### src/rtl/instruction_fetch_unit.sv
// ---------------------------------------------------------------------------
// instruction_fetch_unit
//
// Owns the program counter. Fetches one instruction word at a time from
// instruction memory over a req/ready handshake. Holds that word for exactly
// one EXEC cycle while the decoder and datapath evaluate it. Then computes the
// next PC from the decoder flags, the ALU Zero flag and register operand Da.
// Memory timeouts and misaligned targets park the unit in a sticky FAULT
// state, which only reset clears.
//
// Ports:
//   clk, reset            rising-edge clock, synchronous active-high reset
//   imem_req/imem_addr    fetch request and byte address (high only in FETCH)
//   imem_ready/imem_rdata memory response, only looked at in FETCH
//   instruction           held instruction word for the decoder
//   instr_valid           high for the single EXEC cycle
//   pc, pc_plus4          address of held instruction and its link value
//   Branch, Jump, JumpReg, InvZero, Zero, Da
//                         next-PC controls, only looked at in EXEC
//   instr_count           retired-instruction counter (wraps)
//   fault, fault_code     sticky fault flag, 01 = imem timeout, 10 = misaligned
// ---------------------------------------------------------------------------
module instruction_fetch_unit #(
    parameter logic [31:0] RESET_PC     = 32'h0000_0000,
    parameter int          IMEM_TIMEOUT = 16
) (
    input  logic        clk,
    input  logic        reset,
    output logic        imem_req,
    output logic [31:0] imem_addr,
    input  logic        imem_ready,
    input  logic [31:0] imem_rdata,
    output logic [31:0] instruction,
    output logic        instr_valid,
    output logic [31:0] pc,
    output logic [31:0] pc_plus4,
    input  logic        Branch,
    input  logic        Jump,
    input  logic        JumpReg,
    input  logic        InvZero,
    input  logic        Zero,
    input  logic [31:0] Da,
    output logic [31:0] instr_count,
    output logic        fault,
    output logic [1:0]  fault_code
);

    typedef enum logic [1:0] {IDLE, FETCH, EXEC, FAULT} state_e;

    // The timeout counter holds the number of FETCH cycles already spent
    // waiting. Reaching the last value with ready still low means this is the
    // IMEM_TIMEOUT-th consecutive waiting cycle.
    localparam logic [7:0] TOUT_LAST = 8'(IMEM_TIMEOUT - 1);

    state_e      state_q;
    logic [31:0] pc_q;
    logic [31:0] instr_q;
    logic [31:0] instrCount_q;
    logic [7:0]  toutCnt_q;
    logic        fault_q;
    logic [1:0]  faultCode_q;

    logic [31:0] pcPlus4;
    logic [31:0] branchOffset;
    logic        branchTaken;
    logic [31:0] nextPc_d;

    assign pcPlus4      = pc_q + 32'd4;
    assign branchOffset = {{14{instr_q[15]}}, instr_q[15:0], 2'b00};
    assign branchTaken  = Branch & (Zero ^ InvZero);

    // Next-PC selection. Priority order resolves conflicting flags.
    // jr beats jal, and jal beats a taken branch. Fall-through wraps
    // naturally at the top of the address space.
    always_comb begin
        nextPc_d = pcPlus4;
        if (JumpReg) begin
            nextPc_d = Da;
        end else if (Jump) begin
            nextPc_d = {pcPlus4[31:28], instr_q[25:0], 2'b00};
        end else if (branchTaken) begin
            nextPc_d = pcPlus4 + branchOffset;
        end
    end

    // Fetch/execute sequencer.
    // Reset dominates, so any memory response that arrives during a reset
    // cycle is dropped. A misaligned target is caught before it reaches the
    // PC, so pc still names the instruction that produced it. FAULT freezes
    // everything until reset.
    always_ff @(posedge clk) begin
        if (reset) begin
            state_q      <= IDLE;
            pc_q         <= RESET_PC;
            instr_q      <= '0;
            instrCount_q <= '0;
            toutCnt_q    <= '0;
            fault_q      <= 1'b0;
            faultCode_q  <= 2'b00;
        end else begin
            case (state_q)
                IDLE: begin
                    state_q <= FETCH;
                end
                FETCH: begin
                    if (imem_ready) begin
                        instr_q   <= imem_rdata;
                        toutCnt_q <= '0;
                        state_q   <= EXEC;
                    end else if (toutCnt_q == TOUT_LAST) begin
                        fault_q     <= 1'b1;
                        faultCode_q <= 2'b01;
                        state_q     <= FAULT;
                    end else begin
                        toutCnt_q <= toutCnt_q + 8'd1;
                    end
                end
                EXEC: begin
                    if (nextPc_d[1:0] == 2'b00) begin
                        pc_q         <= nextPc_d;
                        instrCount_q <= instrCount_q + 32'd1;
                        state_q      <= FETCH;
                    end else begin
                        fault_q     <= 1'b1;
                        faultCode_q <= 2'b10;
                        state_q     <= FAULT;
                    end
                end
                FAULT: begin
                    state_q <= FAULT;
                end
                default: begin
                    state_q <= IDLE;
                end
            endcase
        end
    end

    assign imem_req    = (state_q == FETCH);
    assign imem_addr   = pc_q;
    assign instr_valid = (state_q == EXEC);
    assign instruction = instr_q;
    assign pc          = pc_q;
    assign pc_plus4    = pcPlus4;
    assign instr_count = instrCount_q;
    assign fault       = fault_q;
    assign fault_code  = faultCode_q;

endmodule

### config.mk
export PLATFORM = asap7
export DESIGN_NAME = instruction_fetch_unit
export DESIGN_NICKNAME = d
export VERILOG_FILES = /design/src/rtl/instruction_fetch_unit.sv
export SDC_FILE = /design/constraint.sdc
export NUM_CORES = 1
export LEC_CHECK = 0
export BUFFER_PORTS_ARGS = -buffer_cell BUFx2_ASAP7_75t_R
export CORE_ASPECT_RATIO = 0.5
export CORE_MARGIN = 1
export CORE_UTILIZATION = 55
export CORNER = BC
export CTS_CLUSTER_DIAMETER = 15
export DETAILED_ROUTE_END_ITERATION = 8
export PLACE_DENSITY = 0.81
export SYNTH_ARGS = -nofsm -noshare
export SYNTH_HDL_FRONTEND = slang
export SYNTH_SLANG_ARGS = --single-unit
### constraint.sdc
# times in ps, capacitances in fF
create_clock -name clk -period 650 [get_ports clk]
set_input_delay 130 -clock clk [delete_from_list [all_inputs] [get_ports clk]]
set_output_delay 130 -clock clk [all_outputs]
set_load 1 [all_outputs]
==> metrics.md, run 1 <==
| Metric | Value |
|---|---|
| Status | complete, no violations |
| CP bufs+invs | 1 |
| Leak | 102.7 nW |
| Fin. max-slew vios | 0 |
| Worst Slack Setup Final | 95.95 ps |
| Startpoint Class | flop |
| DRT iter0 DRCs | 294 |
| Share of the synthesized area in the top cell type | 23.01% |
| Most numerous cell in the Yosys netlist | INVx1 |
| Cell Chain, Critical Path | OR5x1, OR4x1, OR4x1, OR3x1, NOR2x1, XNOR2x2, BUFx2 |
| Core region area | about 250 sq um |
| Die width | 24.41 um |
| Worst slew margin | about a third |
| CTS tree | done |
| Area growth syn-to-layout | 10.67% |
| YS warnings | 1 |
| CTS H-tree lvls | 3 |
| FMAX | between 1.5 and 2 GHz |
| Critical path's top delay family | simple AND/OR/NAND/NOR gates |
| CP Capture Type | output port |
| 1st-pass router iterations | 4 |
| Hold_buf cts | 0 |
| Final min period | between 500 and 600 ps |
| GPL Wtd Cong | around 0.57 |
| WP data required | 520 ps |
| Nets | around 1400 |
| Yosys reg bits | roughly 110 |
| Via count of the routed design | between 10000 and 15000 |
| Largest cells by area after synthesis | DFFHQNx1 (23%), BUFx2 (6.3%), OA211x2 (5.8%), AO21x1 (5.3%), OR3x1 (5.3%) |
| Commonest cells post-synth | INVx1 (146), BUFx2 (119), DFFHQNx1 (109) |
| Syn avg cell area | between 0.1 and 0.15 sq um |
| Crit-path max FO | 31 |
| Max cap viols | 0 |
| RSZ-0062 raised after global routing | false |
| All-Layer GR Usage | approximately an eighth |
| Final setup viols | 0 |
| Skew-Pair Late Insertion Delay | around 46 ps |
| Clock Skew | 3.812 ps |
| Async S/R FF share, synth | 0% |
| Num CTS Buffers | 9 |
| # rows | approximately 40 |
| Period utilization | a little under nine tenths |
| Worst-Margin Slew | a little over 200 ps |
| Netlist cell types | between 40 and 50 |
| Crit path kind | reg2out |
| CP max stage delay | about 92 ps |
| Final hold violation count | 0 |
| Detail Placement HPWL | approximately 2600 um |
| Power, Total | 669.5 uW |
| Vias in the first global route | 10730 |
| Grt ovf | 0 |
| Post-Syn Area | 138.1 sq um |
| Die Y | 13.21 um |
| Top FF cell, synth | DFFHQNx1 |
| CTS clock-pin slew for the worst setup and hold paths | around 17 ps |
| Area leader, netlist | DFFHQNx1 |
| R2R cell count | 12 |
| WHS Path Cells | 1 |
| First-pass GRT wire length | 5347 um |
| VDD IR-drop max | 3.008 mV |
| Layout cell share with drive strength beyond 1 | 39.69% |
| Worst r2r src | imem_addr[2] |
| Clk buf depth | 2 |
| Root Buffer | BUFx8 |
| FF-to-FF setup slack | ~150 ps |
| Final wirelength | approximately 3500 um |
| Pre-CTS setup slack | 126.9 ps |
| Syn Inst Count | between 1000 and 1500 |
| PortBufs | 236 |
| Hold Path Origin | fault |
| Largest net degree at the start of global routing | 71 |
| Die footprint | around 320 sq um |
| Antenna-violating nets left | 0 |
| Worst Path Arrival | roughly 420 ps |
| Crit-path slowest cell | OR4x1 |
| Cell mode on critical path | OR4x1 |
| N_diodes | 0 |
| Drt drc | 0 |
| Setup TNS | 0 ps |
| Reg2reg end | imem_addr[29] |
| Syn_nets | approximately 1300 |
| Drt wl/cell | between 2 and 2.5 um |
| Sequential fraction of the synthesis area | between 20% and 30% |
| I/O Pins | between 200 and 250 |
| Setup Buffers After CTS | 0 |
| Post-CTS sizing | 0 |
| Hold Crit Class | reg2reg |
| Initial Utilization | between 50 and 60% |
| PD cells | between 4000 and 5000 nW/um^2 |
| Hold Path End | fault |
| Via density | about 8 |
| # clock sinks | 109 |
==> cell usage in the layout, fill, tap and decap left out, types with 10 or more instances in the layout <==
| cell type | synthesis | routed |
|---|---|---|
| BUFx2 | 119 | 236 |
| INVx1 | 146 | 145 |
| DFFHQNx1 | 109 | 109 |
| AO21x1 | 84 | 84 |
| OR3x1 | 83 | 82 |
| NAND2x1 | 77 | 77 |
| OA211x2 | 69 | 69 |
| AND3x1 | 67 | 67 |
| AND2x2 | 52 | 52 |
| OA21x2 | 46 | 46 |
| NOR2x1 | 46 | 46 |
| OAI21x1 | 45 | 45 |
| XNOR2x2 | 42 | 42 |
| OR2x2 | 37 | 37 |
| AOI21x1 | 35 | 35 |
| OR4x1 | 33 | 33 |
| AND4x1 | 16 | 16 |
| AO221x1 | 12 | 12 |
| AOI211x1 | 11 | 11 |
| OR5x1 | 10 | 10 |
==> worst reg2reg max path: stages, from the launching register on <==
cell and delay [ps]:
DFFHQNx1 62, OR5x1 61, OR4x1 94, OR3x1 76
XNOR2x2 34, AND4x1 26, OAI21x1 17, AO221x1 31
AOI21x1 11, AND5x1 31, NOR2x1 10, XNOR2x2 21
AO221x1 20
==> per-stage QoR <==
step	std cells	util, %	instance area (sq um)	hold WS (ps)
after floorplan	1223	-	138.1	35.43
after global placement	1424	60.26	149.1	36.34
after detailed placement	1424	60.26	149.1	36.66
after CTS	1440	61.77	152.9	36.86
after global routing	1440	61.77	152.9	37.49
final	1440	61.77	152.9	36.69
==> how the worst max path moves through the flow <==
stage / cells after the start / startpoint / end
after floorplan: 14 / JumpReg / instr_count[30]
after CTS: 7 / imem_addr[2] / pc_plus4[31]
final: 7 / imem_addr[2] / pc_plus4[31]
after global routing: 7 / imem_addr[2] / pc_plus4[31]
after detailed placement: 13 / Jump / instr_count[30]
after global placement: 13 / Jump / instr_count[30]
==> cell families (layout without fill, tap and decap cells) <==
group | after synthesis | count (layout) | synth area share, %
XOR/XNOR | 49 | 49 | 5.700
AND/OR/NAND/NOR | 443 | 443 | 29.73
flip-flops | 109 | 109 | 23.01
adder cells (fa/ha/maj) | 4 | 4 | 0.4855
buffers and inverters | 270 | 405 | 11.30
AO/OA/AOI/OAI | 348 | 348 | 29.77
==> cell type report <==
cell class	instances	area, sq um
clock buffers	11	2.449
clock inverters	5	1.283
fillers	1350	94.61
inverters	146	6.401
multi-input cells	844	90.75
flip-flops and latches	109	31.78
well taps	82	2.391
repair buffers	243	17.82
==> power breakdown <==
| group | switching [mW] | internal [mW] | total, mW | leakage [nW] |
|---|---|---|---|---|
| registers | 0.0163 | 0.265 | 0.281 | 17.9 |
| clock network | 0.112 | 0.114 | 0.225 | 2.93 |
| logic | 0.0830 | 0.0797 | 0.163 | 81.9 |
==> registers in the layout (all words and copies together) (netlist names) <==
signal / count
instruction: 32
imem_addr: 32
toutCnt_q: 8
fault_code: 2
fault: 1
state_q: 2
instr_count: 32
==> routing by layer <==
metal	wire length, um	vias up	share of wire (%)	track usage (%)
M1	-	4478	-	-
M2	1238	6199	36	28.84
M3	1665	889	48	25.62
M4	411	211	12	3.893
M5	169	0	4.9	4.000
M6	0	0	0	0
M7	0	-	0	0
(Power assumes the default switching activity.)
==> run 2: changes to the inputs <==
--- a/config.mk
+++ b/config.mk
@@ -13,6 +13,7 @@
 export CTS_CLUSTER_DIAMETER = 15
 export DETAILED_ROUTE_END_ITERATION = 8
 export PLACE_DENSITY = 0.81
+export REMOVE_ABC_BUFFERS = 1
 export SYNTH_ARGS = -nofsm -noshare
 export SYNTH_HDL_FRONTEND = slang
 export SYNTH_SLANG_ARGS = --single-unit
==> run 2 against run 1 <==
Non-clock buffer count grew 1; largest power group unchanged; fmax grew 7.4%; cell count is essentially flat; register-to-register slack gained 20 ps; sequential share of layout area grew 0.058 points; combinational power is essentially flat; via count grew 1.1%.
==> metrics.md, run 2 (synthesized netlist as in run 1, its figures left out) <==
| Metric | Value |
|---|---|
| Status | complete, no violations (unchanged) |
| # rows | 41 (unchanged) |
| Crit path kind | reg2out (unchanged) |
| Multi-input gate area | 90.75 sq um (unchanged) |
| Final Core Density | 61.60% (was 61.77%) |
| First-pass GRT wire length | 5365 um (was 5347 um) |
| Die width | 24.41 um (unchanged) |
| VDD IR-drop max | 2.046 mV (was 3.008 mV) |
| Core region area | 247.5 sq um (unchanged) |
| Fin. max-slew vios | 0 (unchanged) |
| Grt ovf | 0 (unchanged) |
| Max cap viols | 0 (unchanged) |
| Largest net degree at the start of global routing | 59 (was 71) |
| Die footprint | 322.4 sq um (unchanged) |
| Commonest non-fill, non-tap cell in the layout | BUFx2 (unchanged) |
| CTS clock-pin slew for the worst setup and hold paths | 17 ps (about the same) |
| Cell mode on critical path | OR4x1 (unchanged) |
| CTS H-tree lvls | 3 (unchanged) |
| Skew-Pair Late Insertion Delay | 45 ps (was 46 ps) |
| N_diodes | 0 (unchanged) |
| Sw power | 201.3 uW (was 211.0 uW) |
| Die Y | 13.21 um (unchanged) |
| Drt wl/cell | 2.384 um (was 2.419 um) |
| Nets | 1428 (was 1427) |
| Commonest cells after routing, fill and taps aside | BUFx2 (237), INVx1 (145), DFFHQNx1 (109) (was BUFx2 (236), INVx1 (145), DFFHQNx1 (109)) |
| CP max stage delay | 74 ps (was 92 ps) |
| Antenna-violating nets left | 0 (unchanged) |
| PortBufs | 236 (unchanged) |
| Hold_buf cts | 0 (unchanged) |
| Leak | 102.3 nW (was 102.7 nW) |
| Final wirelength | 3436 um (was 3483 um) |
| GPL Wtd Cong | 0.5993 (was 0.5723) |
| 1st-pass router iterations | 4 (unchanged) |
| Setup TNS | 0 ps (unchanged) |
| Via density | 8.263 (was 8.178) |
| WHS | 39.76 ps (was 36.69 ps) |
| Worst-Margin Slew | 200.5 ps (was 207.5 ps) |
| FMAX | 1.938 GHz (was 1.805 GHz) |
| Area growth syn-to-layout | 10.36% (was 10.67%) |
| Clk buf depth | 2 (unchanged) |
| Clock Skew | 3.797 ps (was 3.812 ps) |
| Worst Path Arrival | 386 ps (was 424 ps) |
| Crit-path max FO | 20 (was 31) |
| DRT iter0 DRCs | 191 (was 294) |
| PD cells | 4188 nW/um^2 (was 4380 nW/um^2) |
| Post-CTS sizing | 0 (unchanged) |
| Internal | 437.0 uW (was 458.4 uW) |
| I/O Pins | 237 (unchanged) |
| # fillers | 1327 (was 1350) |
| CTS tree | done (unchanged) |
| Hold Crit Class | reg2reg (unchanged) |
| Worst slew margin | 37.33% (was 35.16%) |
| Final setup viols | 0 (unchanged) |
| Via count of the routed design | 11910 (was 11780) |
| Root Buffer | BUFx8 (unchanged) |
| Combinational share of power | 25.5% (was 24.3%) |
| Setup Buffers After CTS | 0 (unchanged) |
| CP Capture Type | output port (unchanged) |
| Final min period | 516.0 ps (was 554.1 ps) |
| Initial Utilization | 55.81% (unchanged) |
| Num CTS Buffers | 9 (unchanged) |
| WP data required | 520 ps (about the same) |
| Cell Chain, Critical Path | OR5x1, OR4x1, OR4x1, OR3x1, NOR2x1, XNOR2x2, BUFx2 (unchanged) |
| Detail Placement HPWL | 2526 um (was 2575 um) |
| Crit-path slowest cell | OR4x1 (unchanged) |
| Clk pwr share | 30.5% (was 33.7%) |
| # clock sinks | 109 (unchanged) |
| Final hold violation count | 0 (unchanged) |
| Startpoint Class | flop (unchanged) |
| RSZ-0062 raised after global routing | false (unchanged) |
| Part of the power in registers | 44.1% (was 42.0%) |
| Switch share | 31.53% (was 31.52%) |
| Drt drc | 0 (unchanged) |
| Period utilization | 79.38% (was 85.24%) |
| FF+latch area | 31.78 sq um (unchanged) |
| All-Layer GR Usage | 12.61% (was 12.77%) |
| Layout cell share with drive strength beyond 1 | 39.74% (was 39.69%) |
| Vias in the first global route | 10910 (was 10730) |
[run 2: cell types whose count changed in the layout (fill, tap and decap cells not counted), sizes merged]
cell	previous run	this run
BUF	254	255
[run 2: critical path: cells and delay by family (launching register included)]
family,cells,cell delay [ps]
xor+xnor,1,28
simple gates,5,219
buf+inv,1,16
flops,1,61
[run 2: cell type report]
cell class,instances,share of cell area [%]
multi-input cells,844,59.53
flip-flops and latches,109,20.85
repair buffers,244,11.74
inverters,146,4.199
well taps,82,1.568
clock buffers,11,1.368
clock inverters,5,0.7460
[run 2: metal layers]
metal / wire [um] / track usage, %
M3: 1692 / 26.21
M2: 1181 / 27.75
M7: 0 / 0
M5: 165 / 3.962
M4: 394 / 3.445
M6: 2 / 0
[run 2: stage by stage]
stage / setup WS [ps] / instance area, sq um / power [mW] / instances
3_5_place_dp: 121.5 / 149.2 / 0.4512 / 1425
6_report: 134.0 / 152.4 / 0.6384 / 1441
2_1_floorplan: 69.49 / 128.9 / 0.4065 / 1099
4_1_cts: 140.5 / 152.4 / 0.6381 / 1441
5_1_grt: 127.1 / 152.4 / 0.6525 / 1441
3_3_place_gp: 127.3 / 149.2 / 0.4494 / 1425
[run 2: power groups by stage]
stage | Combinational (mW) | Clock, mW | Sequential (mW)
2_1_floorplan | 0.117 | 0 | 0.290
3_3_place_gp | 0.159 | 0 | 0.290
3_5_place_dp | 0.161 | 0 | 0.290
4_1_cts | 0.161 | 0.195 | 0.281
5_1_grt | 0.169 | 0.202 | 0.282
6_report | 0.163 | 0.194 | 0.281
[run 2: path summary, 6_finish.rpt]
path	cells past startpoint	slack (ps)	end	startpoint
hold reg to reg	1	40	fault	fault
hold / removal	1	40	fault	fault
setup reg to reg	13	170	imem_addr[31]	imem_addr[2]
setup / recovery	7	134	pc_plus4[31]	imem_addr[2]
==> run 3: changes to the inputs <==
==> constraint.sdc (replaced) <==
# times in ps, capacitances in fF
create_clock -name clk -period 510 [get_ports clk]
set_input_delay 102 -clock clk [delete_from_list [all_inputs] [get_ports clk]]
set_output_delay 102 -clock clk [all_outputs]
set_load 1 [all_outputs]
==> run 3 against run 2 <==
Hold slack worse by 2.4 ps; sequential cell count stayed put; register-to-register slack worse by 99 ps; sequential power is 28% higher; critical path depth stayed put; final area is 0.15% higher; total power is 27% higher; first-iteration DRC count is 51% higher; count of clock-buffer cells in the layout is 1 higher; largest cell class unchanged; highest routed layer is now M5.
==> metrics.md, run 3 (synthesized netlist as in run 1, its figures left out) <==
| Metric | Value |
|---|---|
| Status | complete, no violations (unchanged) |
| Final hold violation count | 0 (unchanged) |
| Vias in the first global route | 11070 (was 10910) |
| Cell Chain, Critical Path | OR5x1, OR4x1, OR4x1, OR3x1, NOR2x1, XNOR2x2, BUFx2 (unchanged) |
| Fin. max-slew vios | 0 (unchanged) |
| PD cells | 5307 nW/um^2 (was 4188 nW/um^2) |
| Max cap viols | 0 (unchanged) |
| # rows | 41 (unchanged) |
| Crit-path slowest cell | DFFHQNx1 (was OR4x1) |
| CP Capture Type | output port (unchanged) |
| WHS Path Cells | 1 (unchanged) |
| Commonest cells after routing, fill and taps aside | BUFx2 (238), INVx1 (145), DFFHQNx1 (109) (was BUFx2 (237), INVx1 (145), DFFHQNx1 (109)) |
| GPL Wtd Cong | 0.5920 (was 0.5993) |
| Clk buf depth | 2 (unchanged) |
| Final setup viols | 0 (unchanged) |
| Critical path's top delay family | simple AND/OR/NAND/NOR gates (unchanged) |
| Cell mode on critical path | OR4x1 (unchanged) |
| PortBufs | 236 (unchanged) |
| Worst slew margin | 10.54% (was 37.33%) |
| Via count of the routed design | 12050 (was 11910) |
| CP max stage delay | 62 ps (was 74 ps) |
| I/O Pins | 237 (unchanged) |
| Pre-CTS setup slack | 20.09 ps (was 121.5 ps) |
| Drt drc | 0 (unchanged) |
| Drt wl/cell | 2.410 um (was 2.384 um) |
| Initial Utilization | 55.81% (unchanged) |
| Final Instance Count excl. Fillers | 1446 (was 1441) |
| Area after DPL | 149.7 sq um (was 149.2 sq um) |
| M3 wire len | 1733 um (was 1692 um) |
| Post-CTS sizing | 0 (unchanged) |
| Skew-Pair Late Insertion Delay | 46 ps (was 45 ps) |
| CTS H-tree lvls | 3 (unchanged) |
| Leak | 102.9 nW (was 102.3 nW) |
| Power, Total | 810.2 uW (was 638.4 uW) |
| M2 WL | 1168 um (was 1181 um) |
| Grt ovf | 0 (unchanged) |
| Final wirelength | 3485 um (was 3436 um) |
| FMAX | between 2 and 2.5 GHz |
| M4 WL post-DR | 403 um (was 394 um) |
| Worst Path Arrival | 346 ps (was 386 ps) |
| Crit path kind | reg2out (unchanged) |
| N_diodes | 0 (unchanged) |
| Period utilization | between 80% and 90% |
| Detail Placement HPWL | 2562 um (was 2526 um) |
| Critical path depth in cells | 7 (unchanged) |
| Post-route design area | 152.7 sq um (was 152.4 sq um) |
| Final min period | 448.1 ps |
| Worst Slack Setup Final | 61.89 ps (was 134.0 ps) |
| Antenna-violating nets left | 0 (unchanged) |
| Root Buffer | BUFx8 (unchanged) |
| Largest net degree at the start of global routing | 72 (was 59) |
| Die width | 24.41 um (unchanged) |
| # fillers | 1303 (was 1327) |
| WP data required | 408 ps (was 520 ps) |
| Hold Crit Class | reg2reg (unchanged) |
| Via density | 8.331 (was 8.263) |
| Worst-Margin Slew | 286.3 ps (was 200.5 ps) |
| Startpoint Class | flop (unchanged) |
| Setup Buffers After CTS | 0 (unchanged) |
| Layout cell share with drive strength beyond 1 | 39.96% (was 39.74%) |
| 1st-pass router iterations | 4 (unchanged) |
| R2R cell count | 14 (was 13) |
| Crit-path max FO | 14 (was 20) |
| Die Y | 13.21 um (unchanged) |
| Dpl cells | 1430 (was 1425) |
| Commonest non-fill, non-tap cell in the layout | BUFx2 (unchanged) |
| Final Core Density | 61.69% (was 61.60%) |
| RSZ-0062 raised after global routing | false (unchanged) |
| Num CTS Buffers | 9 (unchanged) |
| Die footprint | 322.4 sq um (unchanged) |
| Hold_buf cts | 0 (unchanged) |
| Nets | 1433 (was 1428) |
| CTS clock-pin slew for the worst setup and hold paths | 16 ps (was 17 ps) |
| DRT iter0 DRCs | 288 (was 191) |
| Core region area | 247.5 sq um (unchanged) |
| VDD IR-drop max | 2.604 mV (was 2.046 mV) |
| # clock sinks | 109 (unchanged) |
| CTS tree | done (unchanged) |
| All-Layer GR Usage | 12.89% (was 12.61%) |
| Area growth syn-to-layout | 10.53% (was 10.36%) |
| CP bufs+invs | 1 (unchanged) |
| Clock Skew | 3.790 ps (was 3.797 ps) |
| First-pass GRT wire length | 5432 um (was 5365 um) |
==> run 3: cell count changes in the layout (fill, tap and decap cells not counted) <==
cell / change
CKINVDCx5p33: -1
INVx5: -1
BUFx3: +5
CKINVDCx6p67: +1
BUFx2: +1
INVx6: +1
CKINVDCx8: -1
==> run 3: path summary, 6_finish.rpt <==
path                start            end  slack [ps]
max          imem_addr[2]   pc_plus4[31]          62
min                 fault          fault          37
max reg2reg  imem_addr[2]  imem_addr[29]          70
min reg2reg         fault          fault          37
==> run 3: report_power, final <==
part,switching [mW],internal (mW)
clock,0.125,0.118
combinational,0.105,0.101
sequential,0.0219,0.338
==> run 3: area by class of cell <==
type                            count  area, sq um  share of cell area, %
Multi-Input combinational cell    844        90.75                  59.43
Sequential cell                   109        31.78                  20.82
Timing Repair Buffer              249        18.34                  12.01
Inverter                          146        6.401                  4.192
Tap cell                           82        2.391                  1.566
Clock buffer                       12        2.158                  1.413
Clock inverter                      4       0.8602                 0.5634
==> run 3: per-layer routing <==
metal / global-route usage [%] / up-vias / share of wire, %
M4: 3.153 / 224 / 12
M2: 27.99 / 6371 / 34
M1: - / 4491 / -
M6: 0 / 0 / 0
M5: 4.597 / 0 / 5.2
M3: 26.99 / 960 / 50
M7: 0 / - / 0
==> run 3: through the flow <==
stage               hold WS (ps)  setup TNS [ps]
finish                     37.35               0
global route               39.23               0
CTS                        37.33               0
detailed placement         36.97               0
global placement           36.56               0
floorplan                  34.96          -106.0
==> run 3: worst reg2reg max path: stages (launching register included) <==
cell      delay [ps]
DFFHQNx1          63
XNOR2x2           40
FAx1              28
FAx1              34
AND5x1            30
OR3x1             25
AOI21x1           18
AO211x2           37
AOI21x1           20
OA22x2            35
AOI21x1           13
AND5x1            31
NOR2x1            12
XNOR2x2           22
AO221x1           21
